===== src/rtl/cmd_pkg.sv =====
// Shared types and constants for the command sequencer and the vector datapath.
package cmd_pkg;

  localparam int MAX_LEN_DEF = 16;

  typedef enum logic [3:0] {
    OP_ADD = 4'h1,
    OP_SUB = 4'h2,
    OP_MUL = 4'h3,
    OP_DOT = 4'h4
  } opcode_e;

  typedef enum logic [1:0] {
    ERR_NONE    = 2'd0,
    ERR_OP      = 2'd1,
    ERR_LEN     = 2'd2,
    ERR_TIMEOUT = 2'd3
  } err_code_e;

  typedef enum logic [2:0] {
    S_IDLE   = 3'd0,
    S_LEN    = 3'd1,
    S_LOAD_A = 3'd2,
    S_LOAD_B = 3'd3,
    S_START  = 3'd4,
    S_WAIT   = 3'd5
  } state_e;

  // An opcode byte is legal only with a clear upper nibble and a known operation.
  function automatic logic is_valid_op(input logic [7:0] b);
    logic known;
    case (b[3:0])
      OP_ADD, OP_SUB, OP_MUL, OP_DOT: known = 1'b1;
      default:                        known = 1'b0;
    endcase
    return known && (b[7:4] == 4'h0);
  endfunction

endpackage


===== src/rtl/cmd_timeout.sv =====
// Inter-byte timeout counter for cmd_sequencer; exists only when CMD_SEQ_TIMEOUT_EN is defined.
`ifdef CMD_SEQ_TIMEOUT_EN
module cmd_timeout #(
  parameter int TIMEOUT_CYCLES = 32'd1_000_000
) (
  input  logic clk,
  input  logic rst,
  input  logic run,
  input  logic kick,
  output logic expired
);

  localparam int CNT_W = (TIMEOUT_CYCLES > 2) ? $clog2(TIMEOUT_CYCLES) : 1;

  logic [CNT_W-1:0] cnt_q, cnt_d;

  // Held at zero outside timed states, restarted by every consumed byte.
  always_comb begin
    cnt_d = cnt_q;
    if (!run || kick) begin
      cnt_d = '0;
    end else if (expired) begin
      cnt_d = cnt_q;
    end else begin
      cnt_d = cnt_q + CNT_W'(1);
    end
  end

  // Counter register.
  always_ff @(posedge clk) begin
    if (rst) begin
      cnt_q <= '0;
    end else begin
      cnt_q <= cnt_d;
    end
  end

  assign expired = run && (cnt_q == CNT_W'(TIMEOUT_CYCLES - 1));

endmodule
`endif


===== src/rtl/cmd_sequencer.sv =====
// Parses opcode/length/A/B packets from the input FIFO, fills the operand RAM and launches the
// vector unit. Defining CMD_SEQ_TIMEOUT_EN adds an inter-byte timeout in LEN/LOAD_A/LOAD_B.
module cmd_sequencer
  import cmd_pkg::*;
#(
  parameter int MAX_LEN = MAX_LEN_DEF,
  parameter int ADDR_W  = $clog2(MAX_LEN)
`ifdef CMD_SEQ_TIMEOUT_EN
  ,
  parameter int TIMEOUT_CYCLES = 32'd1_000_000
`endif
) (
  input  logic              clk,
  input  logic              rst,
  input  logic              in_ready,
  input  logic [7:0]        in_data,
  output logic              in_read,
  output logic              vec_we,
  output logic              vec_sel,
  output logic [ADDR_W-1:0] vec_addr,
  output logic [7:0]        vec_wdata,
  output logic              exec_start,
  output logic [3:0]        exec_op,
  output logic [ADDR_W:0]   exec_len,
  input  logic              exec_done,
  output logic              busy,
  output logic              err,
  output logic [1:0]        err_code
);

  localparam int LEN_W = ADDR_W + 1;

  state_e            state_q, state_d;
  logic [3:0]        op_q, op_d;
  logic [LEN_W-1:0]  len_q, len_d;
  logic [ADDR_W-1:0] idx_q, idx_d;
  logic              vec_we_q, vec_we_d;
  logic              vec_sel_q, vec_sel_d;
  logic [ADDR_W-1:0] vec_addr_q, vec_addr_d;
  logic [7:0]        vec_wdata_q, vec_wdata_d;
  logic              exec_start_q, exec_start_d;
  logic [3:0]        exec_op_q, exec_op_d;
  logic [LEN_W-1:0]  exec_len_q, exec_len_d;
  logic              busy_q;
  logic              err_q, err_d;
  logic [1:0]        err_code_q, err_code_d;

  logic pop_s;
  logic timed_s;
  logic last_s;
  logic tmo_s;

  // in_read is combinational so a first-word-fall-through byte can be taken every cycle.
  assign pop_s   = in_ready && !rst &&
                   (state_q inside {S_IDLE, S_LEN, S_LOAD_A, S_LOAD_B});
  assign timed_s = state_q inside {S_LEN, S_LOAD_A, S_LOAD_B};
  assign last_s  = ({1'b0, idx_q} == (len_q - LEN_W'(1)));

`ifdef CMD_SEQ_TIMEOUT_EN
  cmd_timeout #(
    .TIMEOUT_CYCLES(TIMEOUT_CYCLES)
  ) u_timeout (
    .clk    (clk),
    .rst    (rst),
    .run    (timed_s),
    .kick   (pop_s),
    .expired(tmo_s)
  );
`else
  assign tmo_s = 1'b0;
`endif

  // Next-state and next-output logic for the packet parser.
  always_comb begin
    state_d      = state_q;
    op_d         = op_q;
    len_d        = len_q;
    idx_d        = idx_q;
    vec_we_d     = 1'b0;
    vec_sel_d    = vec_sel_q;
    vec_addr_d   = vec_addr_q;
    vec_wdata_d  = vec_wdata_q;
    exec_start_d = 1'b0;
    exec_op_d    = exec_op_q;
    exec_len_d   = exec_len_q;
    err_d        = 1'b0;
    err_code_d   = err_code_q;

    case (state_q)
      S_IDLE: begin
        if (pop_s) begin
          op_d = in_data[3:0];
          if (is_valid_op(in_data)) begin
            state_d = S_LEN;
          end else begin
            err_d      = 1'b1;
            err_code_d = ERR_OP;
          end
        end else begin
          state_d = S_IDLE;
        end
      end

      S_LEN: begin
        if (pop_s) begin
          if ((in_data == 8'd0) || (in_data > 8'(MAX_LEN))) begin
            err_d      = 1'b1;
            err_code_d = ERR_LEN;
            state_d    = S_IDLE;
          end else begin
            len_d   = in_data[LEN_W-1:0];
            idx_d   = '0;
            state_d = S_LOAD_A;
          end
        end else if (tmo_s) begin
          err_d      = 1'b1;
          err_code_d = ERR_TIMEOUT;
          state_d    = S_IDLE;
        end else begin
          state_d = S_LEN;
        end
      end

      S_LOAD_A, S_LOAD_B: begin
        if (pop_s) begin
          vec_we_d    = 1'b1;
          vec_sel_d   = (state_q == S_LOAD_B);
          vec_addr_d  = idx_q;
          vec_wdata_d = in_data;
          if (last_s) begin
            idx_d   = '0;
            state_d = (state_q == S_LOAD_A) ? S_LOAD_B : S_START;
          end else begin
            idx_d = idx_q + ADDR_W'(1);
          end
        end else if (tmo_s) begin
          err_d      = 1'b1;
          err_code_d = ERR_TIMEOUT;
          idx_d      = '0;
          state_d    = S_IDLE;
        end else begin
          state_d = state_q;
        end
      end

      S_START: begin
        exec_start_d = 1'b1;
        exec_op_d    = op_q;
        exec_len_d   = len_q;
        state_d      = S_WAIT;
      end

      S_WAIT: begin
        if (exec_done) begin
          state_d = S_IDLE;
        end else begin
          state_d = S_WAIT;
        end
      end

      default: begin
        state_d = S_IDLE;
      end
    endcase
  end

  // State and registered outputs.
  always_ff @(posedge clk) begin
    if (rst) begin
      state_q      <= S_IDLE;
      op_q         <= 4'h0;
      len_q        <= '0;
      idx_q        <= '0;
      vec_we_q     <= 1'b0;
      vec_sel_q    <= 1'b0;
      vec_addr_q   <= '0;
      vec_wdata_q  <= 8'h00;
      exec_start_q <= 1'b0;
      exec_op_q    <= 4'h0;
      exec_len_q   <= '0;
      busy_q       <= 1'b0;
      err_q        <= 1'b0;
      err_code_q   <= ERR_NONE;
    end else begin
      state_q      <= state_d;
      op_q         <= op_d;
      len_q        <= len_d;
      idx_q        <= idx_d;
      vec_we_q     <= vec_we_d;
      vec_sel_q    <= vec_sel_d;
      vec_addr_q   <= vec_addr_d;
      vec_wdata_q  <= vec_wdata_d;
      exec_start_q <= exec_start_d;
      exec_op_q    <= exec_op_d;
      exec_len_q   <= exec_len_d;
      busy_q       <= (state_d != S_IDLE);
      err_q        <= err_d;
      err_code_q   <= err_code_d;
    end
  end

  assign in_read    = pop_s;
  assign vec_we     = vec_we_q;
  assign vec_sel    = vec_sel_q;
  assign vec_addr   = vec_addr_q;
  assign vec_wdata  = vec_wdata_q;
  assign exec_start = exec_start_q;
  assign exec_op    = exec_op_q;
  assign exec_len   = exec_len_q;
  assign busy       = busy_q;
  assign err        = err_q;
  assign err_code   = err_code_q;

endmodule


===== config.mk =====
export PLATFORM = ihp-sg13g2
export DESIGN_NAME = cmd_sequencer
export DESIGN_NICKNAME = d
export VERILOG_FILES = /design/src/rtl/cmd_pkg.sv /design/src/rtl/cmd_timeout.sv /design/src/rtl/cmd_sequencer.sv
export SDC_FILE = /design/constraint.sdc
export NUM_CORES = 1
export LEC_CHECK = 0
export BUFFER_PORTS_ARGS = -buffer_cell sg13g2_buf_2
export CAP_MARGIN = 20
export CORE_ASPECT_RATIO = 0.7
export CORE_UTILIZATION = 56
export DETAILED_ROUTE_END_ITERATION = 8
export GPL_ROUTABILITY_DRIVEN = 0
export PLACE_DENSITY = 0.87
export SLEW_MARGIN = 20
export SYNTH_ARGS = -nofsm -noshare
export SYNTH_HDL_FRONTEND = slang
export SYNTH_HIERARCHICAL = 1
export SYNTH_SLANG_ARGS = --single-unit

===== constraint.sdc =====
create_clock -name clk -period 1.5 [get_ports clk]
set_input_delay 0.15 -clock clk [delete_from_list [all_inputs] [get_ports clk]]
set_output_delay 0.15 -clock clk [all_outputs]
set_load 0.02 [all_outputs]

==> results of run 1 <==
## per-stage QoR
stage               std cells  hold WS (ns)  power, mW
finish                    321         0.117       2.16
global route              321         0.102       2.23
CTS                       321         0.105       2.17
detailed placement        308         0.288       1.69
global placement          308         0.285       1.69
floorplan                 264         0.256       1.66
## layout by cell type (no fill, tap or decap), types with 2 or more instances in the layout
cell	synthesis	layout
a21oi_1	21	21
a21oi_2	2	2
a22oi_1	5	5
and2_1	10	10
buf_1	5	14
buf_2	2	40
buf_4	1	9
dfrbpq_1	44	44
inv_1	5	9
inv_2	2	2
mux2_1	17	17
nand2_1	30	30
nand2b_1	8	8
nand2b_2	2	2
nand3_1	6	6
nand3b_1	3	3
nand4_1	5	5
nor2_1	9	9
nor2b_1	12	12
nor2b_2	2	2
nor3_1	2	2
o21ai_1	7	7
or3_1	3	3
or4_1	2	2
tiehi	1	44
xnor2_1	2	2
## kinds of logic (layout without fill, tap and decap cells)
family,count (synthesis),in the layout,share of synthesized area (%)
other cells,1,44,0.181
mux,18,18,8.18
compound gates,36,36,8.72
flops,44,44,53.7
xor+xnor,3,3,1.09
buf+inv,17,74,4.48
simple gates,102,102,23.6
## flip-flops by register name (all words and copies together), names as in the netlist
signal,flops
exec_len,5
err,1
state_q,3
vec_sel,1
vec_addr,4
exec_start,1
busy,1
len_q,5
idx_q,4
vec_wdata,8
vec_we,1
op_q,4
exec_op,4
err_code,2
## layer usage
metal,vias up,part of all wire (%),global-route usage [%],wire length (um)
Metal1,946,-,-,-
Metal2,727,51,16.9,3630
Metal3,22,47,12.8,3340
Metal4,0,1.6,0,115
Metal5,-,0,0,0
## where the power goes
| part | internal, mW | switching [mW] |
|---|---|---|
| clock | 0.228 | 0.261 |
| combinational | 0.0240 | 0.0513 |
| sequential | 1.59 | 0.00248 |
| total | 1.84 | 0.314 |
## critical path: stages, from the launching register on
cell and delay, ns:
dfrbpq_1 0.26, xnor2_1 0.15, mux2_1 0.19, o21ai_1 0.18, nand3_1 0.18, or4_1 0.20
nand3_1 0.05
## final cells by class
class	instances	share of cell area [%]
clock buffer	9	2.72
sequential	44	44.9
timing repair buffer	54	9.67
tie	44	6.65
inverter	7	0.869
multi-input combinational	159	34.8
clock inverter	4	0.453
## worst max path at each step
stage,endpoint,start,cells past startpoint
after global routing,state_q[0],idx_q[2],6
after CTS,state_q[0],idx_q[2],6
after floorplan,state_q[0],idx_q[2],6
final,state_q[0],idx_q[2],6
after global placement,state_q[2],idx_q[2],6
after detailed placement,state_q[0],idx_q[2],6
==> impl_metrics.env, run 1 <==
export IMPL_p_per_area_mw_per_mm2=449
export IMPL_postLayoutSetupSlackWorst_ns=0.166
export IMPL_drv_fanout=0
export IMPL_insertion_delay_ns=0.23
export IMPL_finish_utilization_pct=70.1
export IMPL_cp_max_fo=6
export IMPL_clk_pin_slew_ns=0.05
export IMPL_regArea_sq_mm=0.00216
export IMPL_ys_ff_latch=44
export IMPL_synth_most_common_cell="dfrbpq_1"
export IMPL_num_rows=18
export IMPL_place_ws_ns=0.211
export IMPL_yosysSeqAreaShare_pct=53.7
export IMPL_finalCritPeriodShare_pct=88.9
export IMPL_reg2reg_from="idx_q[2]"
export IMPL_htreeDepth=3
export IMPL_r2r_end="state_q[0]"
export IMPL_vias_per_cell=5.28
export IMPL_hold_class="input pin to register"
export IMPL_grt_pass1_wl_mm=11.4
export IMPL_grt_pass1_vias=1882
export IMPL_antenna_found_initial=0
export IMPL_irDropWorstVdd_uv=4610
export IMPL_rsz0062_at_grt="false"
export IMPL_wl_per_cell_um=22.1
export IMPL_syn_area_sq_mm=0.00401
export IMPL_hpwlAfterDp_mm=5.71
export IMPL_placed_cell_area_sq_mm=0.00465
export IMPL_taps=0
export IMPL_io_buffers=40
export IMPL_ant_nets=0
export IMPL_hold_depth=2
export IMPL_wl_mm=7.09
export IMPL_die_w_um=136
export IMPL_grt_overflow_total=0
export IMPL_synth_cell_types=39
export IMPL_setup_viol=0
export IMPL_maxSlewViolCount=0
export IMPL_ys_warnings_count=3
export IMPL_dr_pass1_iters=4
export IMPL_hold_start="rst"
export IMPL_first_iter_violations=97
export IMPL_core_area_sq_mm=0.00686
export IMPL_die_height_um=106
export IMPL_start_kind="register"
export IMPL_cts_setup_buffers=0
export IMPL_drc=0
export IMPL_drive_above_1_share_pct=19.6
export IMPL_syn_area_per_cell_sq_um=18.2
export IMPL_nets=331
export IMPL_numCtsBuffers=9
export IMPL_clockBufferDepth=2
export IMPL_setup_tns_ns=0
export IMPL_fin_worst_skew_ns=0.00542
export IMPL_synth_area_leaders="dfrbpq_1 (54%), mux2_1 (7.7%), nand2_1 (5.4%)"
export IMPL_cts_tree="done"
export IMPL_grt_usage_pct=7.33
export IMPL_dieArea_sq_mm=0.0144
export IMPL_grt_max_degree=9
export IMPL_run_status="finished, final reports clean"
export IMPL_max_freq_ghz=0.750
export IMPL_cts_num_sinks=44
export IMPL_postCtsHoldBufs=0
export IMPL_n_fill_cell=336
export IMPL_io_pins=41
export IMPL_worstPathRequired_ns=1.60
export IMPL_worstRegToRegCells=6
export IMPL_drv_cap=0
export IMPL_antenna_cells=0
export IMPL_maxSlewHeadroom_pct=90.5
export IMPL_cts_root_buf="buf_4"
export IMPL_synthFlopType="dfrbpq_1"
export IMPL_worst_setup_path_end_kind="register"
export IMPL_yosys_area_top_type="dfrbpq_1"
export IMPL_fin_crit_ns=1.33
export IMPL_yosys_top_cells_count="dfrbpq_1 (44), nand2_1 (30), a21oi_1 (21)"
export IMPL_netlist_instances=221
export IMPL_critPathArrivalTime_ns=1.44
export IMPL_path_class="register to register"
export IMPL_tightest_slew_ns=0.237
export IMPL_hold_end="state_q[1]"
export IMPL_p_leak_nw=150
export IMPL_multiInputGateArea_sq_mm=0.00167
export IMPL_start_util_pct=58.5
export IMPL_area_growth_syn_to_layout_pct=19.7
export IMPL_netlist_area_leader_share_pct=53.7
export IMPL_vias=1695
export IMPL_cts_resized=0
export IMPL_fin_area_sq_mm=0.00480
export IMPL_ff2ff_setup_slack_ns=0.17
export IMPL_hold_viol=0
Power figures use the tool's default switching activity.
==> run 2: changes to the inputs <==
--- a/config.mk
+++ b/config.mk
@@ -5,11 +5,12 @@
 export SDC_FILE = /design/constraint.sdc
 export NUM_CORES = 1
 export LEC_CHECK = 0
-export BUFFER_PORTS_ARGS = -buffer_cell sg13g2_buf_2
+export ABC_AREA = 1
 export CAP_MARGIN = 20
 export CORE_ASPECT_RATIO = 0.7
-export CORE_UTILIZATION = 56
+export CORE_UTILIZATION = 61
 export DETAILED_ROUTE_END_ITERATION = 8
+export DONT_BUFFER_PORTS = 1
 export GPL_ROUTABILITY_DRIVEN = 0
 export PLACE_DENSITY = 0.87
 export SLEW_MARGIN = 20
==> impl_metrics.env, run 2 <==
export IMPL_comb_power_share_pct=2.7
export IMPL_fin_area_sq_mm=0.00436
export IMPL_clk_pin_slew_ns=0.04
export IMPL_area_growth_syn_to_layout_pct=12.9
export IMPL_grt_usage_pct=7.19
export IMPL_hpwlAfterDp_mm=5.25
export IMPL_io_buffers=0
export IMPL_worstPathRequired_ns=1.61
export IMPL_grt_overflow_total=0
export IMPL_netSwitchingPower_uw=298
export IMPL_netlist_instances=252
export IMPL_p_per_area_mw_per_mm2=490
export IMPL_finish_utilization_pct=71.8
export IMPL_path_class="register to register"
export IMPL_hold_start="in_data[3]"
export IMPL_worst_setup_path_end_kind="register"
export IMPL_ant_nets=0
export IMPL_irDropWorstVdd_uv=1840
export IMPL_fin_cells=312
export IMPL_cts_num_sinks=44
export IMPL_cts_resized=0
export IMPL_io_pins=41
export IMPL_reg2reg_from="len_q[1]"
export IMPL_htreeDepth=3
export IMPL_cp_max_fo=4
export IMPL_postLayoutSetupSlackWorst_ns=0.225
export IMPL_grt_pass1_vias=1743
export IMPL_hold_viol=0
export IMPL_internal_power_mw=1.84
export IMPL_taps=0
export IMPL_setup_tns_ns=0
export IMPL_finalCritPeriodShare_pct=85.0
export IMPL_insertion_delay_ns=0.22
export IMPL_numCtsBuffers=9
export IMPL_synth_cell_types=25
export IMPL_largest_reg_flops=8
export IMPL_cts_root_buf="buf_4"
export IMPL_rsz0062_at_grt="false"
export IMPL_ys_warnings_count=3
export IMPL_maxSlewViolCount=0
export IMPL_ys_ff_latch=44
export IMPL_synthFlopType="dfrbpq_1"
export IMPL_dr_pass1_iters=4
export IMPL_yosys_area_top_type="dfrbpq_1"
export IMPL_clockBufferDepth=2
export IMPL_synth_area_leaders="dfrbpq_1 (56%), o21ai_1 (7.8%), a21oi_1 (5.9%)"
export IMPL_first_iter_violations=152
export IMPL_crit_start="len_q[1]"
export IMPL_critPathArrivalTime_ns=1.38
export IMPL_final_cell_mix="dfrbpq_1 (44), tiehi (44), inv_1 (39)"
export IMPL_placed_cell_area_sq_mm=0.00419
export IMPL_antenna_found_initial=0
export IMPL_die_w_um=130
export IMPL_drc=0
export IMPL_multiInputGateArea_sq_mm=0.00140
export IMPL_wl_mm=6.55
export IMPL_grt_max_degree=9
export IMPL_p_leak_nw=125
export IMPL_vias_per_cell=5.52
export IMPL_grt_pass1_wl_mm=10.6
export IMPL_placed_cells=298
export IMPL_wl_per_cell_um=21.0
export IMPL_start_kind="register"
export IMPL_fin_crit_ns=1.27
export IMPL_nets=322
export IMPL_regArea_sq_mm=0.00216
export IMPL_num_rows=17
export IMPL_syn_area_per_cell_sq_um=15.3
export IMPL_drv_cap=0
export IMPL_synth_most_common_cell="dfrbpq_1"
export IMPL_drive_above_1_share_pct=6.73
export IMPL_setup_viol=0
export IMPL_netlist_area_leader_share_pct=55.8
export IMPL_place_ws_ns=0.255
export IMPL_antenna_cells=0
export IMPL_run_status="finished, final reports clean"
export IMPL_hold_class="input pin to register"
export IMPL_vias=1721
export IMPL_dieArea_sq_mm=0.0132
export IMPL_p_sw_share_pct=13.9
export IMPL_drv_fanout=0
export IMPL_syn_area_sq_mm=0.00386
export IMPL_cts_tree="done"
export IMPL_maxSlewHeadroom_pct=90.9
export IMPL_yosys_top_cells_count="dfrbpq_1 (44), inv_1 (35), o21ai_1 (33)"
export IMPL_max_freq_ghz=0.785
export IMPL_clkPwrFrac_pct=22.4
export IMPL_tightest_slew_ns=0.229
export IMPL_n_fill_cell=289
export IMPL_pwr_share_seq_pct=75.0
export IMPL_fin_worst_skew_ns=0.00311
export IMPL_core_area_sq_mm=0.00608
export IMPL_start_util_pct=63.6
export IMPL_yosysSeqAreaShare_pct=55.8
export IMPL_die_height_um=102
run 2: cell count changes in the layout (fill, tap and decap cells not counted), sizes merged, moves of 3 or more:
cell and delta:
buf -43, mux2 -18, o21ai +26, xnor2 +3
and2 -10, nand4 -4, nor2 +14, a22oi -4
inv +33, or3 -3, nand2b -7, nand3 +18
nor2b -8
run 2: area by class of cell:
class	count	area share, %
Clock buffer	9	3.00
Clock inverter	4	0.499
Inverter	40	5.37
Multi-Input combinational cell	159	32.1
Sequential cell	44	49.4
Tie cell	44	7.32
Timing Repair Buffer	12	2.29
run 2: cell families after synthesis:
group	count (synthesis)	synth area share (%)
other	1	0.188
and+or+nand+nor	95	20.4
xor gates and xnor gates	5	1.88
buffers and inverters	48	7.80
AOI/OAI and AO/OA	59	13.9
DFF	44	55.8
run 2: per-layer routing:
| metal | track usage, % | wire (um) | vias up |
|---|---|---|---|
| Metal5 | 0 | 30 | - |
| Metal4 | 0.321 | 295 | 4 |
| Metal3 | 11.1 | 2790 | 52 |
| Metal2 | 18.4 | 3440 | 744 |
| Metal1 | - | - | 921 |
run 2: worst paths after layout:
kind | endpoint | slack [ns] | depth (start not counted)
min reg2reg | op_q[1] | 0.30 | 2
min | vec_wdata[3] | 0.04 | 2
max | busy | 0.23 | 11
max reg2reg | busy | 0.23 | 11
run 2: per-stage QoR:
step           power, mW  hold slack (ns)
2_1_floorplan       1.66            0.253
3_3_place_gp        1.67            0.214
3_5_place_dp        1.67            0.208
4_1_cts             2.15           0.0313
5_1_grt             2.20           0.0330
6_report            2.13           0.0435
run 2: timing repair:
| action | 4_1_cts | 5_1_grt |
|---|---|---|
| hold buffers | 1 | 0 |
| hold endpoints to repair | 6 | 0 |
| setup buffers | 0 | 0 |
run 2: power by group through the flow:
stage	Sequential (mW)	Clock, mW	Combinational, mW
after floorplan	1.62	0	0.0443
after global placement	1.62	0	0.0490
after detailed placement	1.62	0	0.0509
after CTS	1.60	0.493	0.0550
after global routing	1.60	0.531	0.0659
final	1.60	0.477	0.0569
run 2: critical path, stage by stage (launching register included):
cell and delay, ns:
dfrbpq_1 0.22, nor2_2 0.09, nand2_1 0.10, nor2_1 0.11, nand2b_1 0.09, nand2_1 0.05
nor2_1 0.11, nand3_1 0.12, nand2_1 0.08, nand3_1 0.08, nand2_1 0.05, nand2_1 0.06
==> run 3: changes to the inputs <==
==> constraint.sdc (replaced) <==
create_clock -name clk -period 1.3 [get_ports clk]
set_input_delay 0.13 -clock clk [delete_from_list [all_inputs] [get_ports clk]]
set_output_delay 0.13 -clock clk [all_outputs]
set_load 0.02 [all_outputs]
==> impl_metrics.env, run 3 (synthesized netlist as in run 2, its figures left out) <==
export IMPL_cts_tree="done"
export IMPL_nets=329
export IMPL_crit_top_cell="nand3_1"
export IMPL_fin_cells=319
export IMPL_largest_reg_flops=8
export IMPL_numCtsBuffers=9
export IMPL_insertion_delay_ns=0.23
export IMPL_postLayoutSetupSlackWorst_ns=0.0620
export IMPL_comb_power_share_pct=2.8
export IMPL_worstRegToRegCells=9
export IMPL_hold_viol=0
export IMPL_fin_worst_skew_ns=0.00456
export IMPL_drv_cap=0
export IMPL_setup_viol=0
export IMPL_p_per_area_mw_per_mm2=557
export IMPL_n_fill_cell=286
export IMPL_fin_area_sq_mm=0.00445
export IMPL_maxSlewViolCount=0
export IMPL_wl_mm=6.85
export IMPL_grt_overflow_total=0
export IMPL_crit_chain="dlygate4sd3_1 > inv_1 > nand3_1 > nor3_2 > nand3_1 > nand2_2 > inv_2 > o21ai_1 > nor2_1"
export IMPL_clockBufferDepth=2
export IMPL_antenna_found_initial=0
export IMPL_placed_cell_area_sq_mm=0.00422
export IMPL_cp_slowest_stage_delay_ns=0.37
export IMPL_drc=0
export IMPL_whs_ns=0.00917
export IMPL_first_iter_violations=103
export IMPL_grt_max_degree=9
export IMPL_die_w_um=130
export IMPL_fin_crit_ns=1.24
export IMPL_start_kind="input pin"
export IMPL_path_class="input pin to register"
export IMPL_die_height_um=102
export IMPL_path_depth=9
export IMPL_critPathArrivalTime_ns=1.35
export IMPL_rsz0062_at_grt="true"
export IMPL_wl_per_cell_um=21.5
export IMPL_finalCritPeriodShare_pct=95.2
export IMPL_antenna_cells=0
export IMPL_io_buffers=0
export IMPL_clkPwrFrac_pct=22.7
export IMPL_clk_pin_slew_ns=0.05
export IMPL_p_sw_share_pct=14.4
export IMPL_worst_setup_path_end_kind="register"
export IMPL_final_cell_mix="tiehi (44), dfrbpq_1 (41), inv_1 (38)"
export IMPL_drv_fanout=0
export IMPL_dr_pass1_iters=4
export IMPL_maxSlewHeadroom_pct=91.1
export IMPL_pwr_share_seq_pct=74.4
export IMPL_metal4_usage_pct=0.392
export IMPL_metal3_usage_pct=11.6
export IMPL_run_status="finished, final reports clean"
export IMPL_htreeDepth=3
export IMPL_area_growth_syn_to_layout_pct=15.3
export IMPL_r2r_end="idx_q[1]"
export IMPL_placed_cells=302
export IMPL_critPathBufInv=3
export IMPL_core_area_sq_mm=0.00608
export IMPL_p_leak_nw=121
export IMPL_netSwitchingPower_uw=357
export IMPL_hold_class="input pin to register"
export IMPL_io_pins=41
export IMPL_max_freq_ghz=0.808
export IMPL_num_rows=17
export IMPL_cp_slowest_cell="dlygate4sd3_1"
export IMPL_taps=0
export IMPL_grt_use_metal2_pct=19.4
export IMPL_start_util_pct=63.6
export IMPL_drive_above_1_share_pct=9.09
export IMPL_hpwlAfterDp_mm=5.38
export IMPL_place_ws_ns=0.0570
export IMPL_vias_per_cell=5.56
export IMPL_irDropWorstVdd_uv=3910
export IMPL_internal_power_mw=2.12
export IMPL_crit_start="in_data[5]"
export IMPL_layout_commonest_cell="tiehi"
export IMPL_grt_pass1_wl_mm=11.2
export IMPL_grt_usage_pct=7.58
export IMPL_vias=1774
export IMPL_crit_family="simple AND/OR/NAND/NOR gates"
export IMPL_cts_root_buf="buf_4"
export IMPL_reg2reg_from="len_q[1]"
export IMPL_cts_num_sinks=44
export IMPL_tightest_slew_ns=0.224
export IMPL_ff2ff_setup_slack_ns=0.09
export IMPL_crit_end="idx_q[1]"
export IMPL_grt_pass1_vias=1811
export IMPL_worstPathRequired_ns=1.41
export IMPL_dieArea_sq_mm=0.0132
export IMPL_ant_nets=0
export IMPL_grt_busiest_layer="Metal2"
export IMPL_cp_max_fo=4
-- run 3: changes by cell type in the layout (fill, tap and decap cells not counted), sizes merged --
cell	before	now
buf	20	25
dlygate4sd3	1	3
-- run 3: stage by stage --
step	power [mW]	util, %	TNS [ns]
after CTS	2.49	72.5	0
after global routing	2.56	73.3	-0.0245
after floorplan	1.92	-	0
after global placement	1.93	69.4	0
after detailed placement	1.93	69.4	0
final	2.48	73.3	0
-- run 3: routing by layer --
metal	up-vias	wire [um]	part of all wire [%]
Metal5	-	0	0
Metal4	0	327	4.8
Metal3	58	2900	42
Metal2	780	3620	53
Metal1	936	-	-
-- run 3: what timing repair did --
action | 4_1_cts | 5_1_grt
setup buffers | 0 | 1
resized for setup | 0 | 9
hold buffers | 2 | 1
hold endpoints to repair | 7 | 1
setup endpoints to repair | 0 | 5
-- run 3: layout make-up --
class	instances	area [sq um]	share of cell area, %
Multi-Input combinational cell	159	1420	31.8
Inverter	40	236	5.30
Timing Repair Buffer	19	167	3.75
Clock buffer	9	131	2.93
Clock inverter	4	21.8	0.489
Tie cell	44	319	7.17
Sequential cell	44	2160	48.5
-- run 3: power groups by stage --
stage	logic (mW)	clock network [mW]	registers [mW]
2_1_floorplan	0.0511	0	1.87
3_3_place_gp	0.0583	0	1.87
3_5_place_dp	0.0596	0	1.87
4_1_cts	0.0656	0.580	1.85
5_1_grt	0.0803	0.639	1.84
6_report	0.0706	0.563	1.85
-- run 3: worst min-delay path by stage --
stage,startpoint,to,slack (ns),depth (start not counted)
5_1_grt,in_data[3],vec_wdata[3],0.0004,2
2_1_floorplan,in_data[2],vec_wdata[2],0.23,2
3_5_place_dp,rst,err_code[1],0.19,1
6_report,in_data[3],vec_wdata[3],0.009,2
3_3_place_gp,rst,idx_q[3],0.19,1
4_1_cts,in_data[2],vec_wdata[2],0.003,2
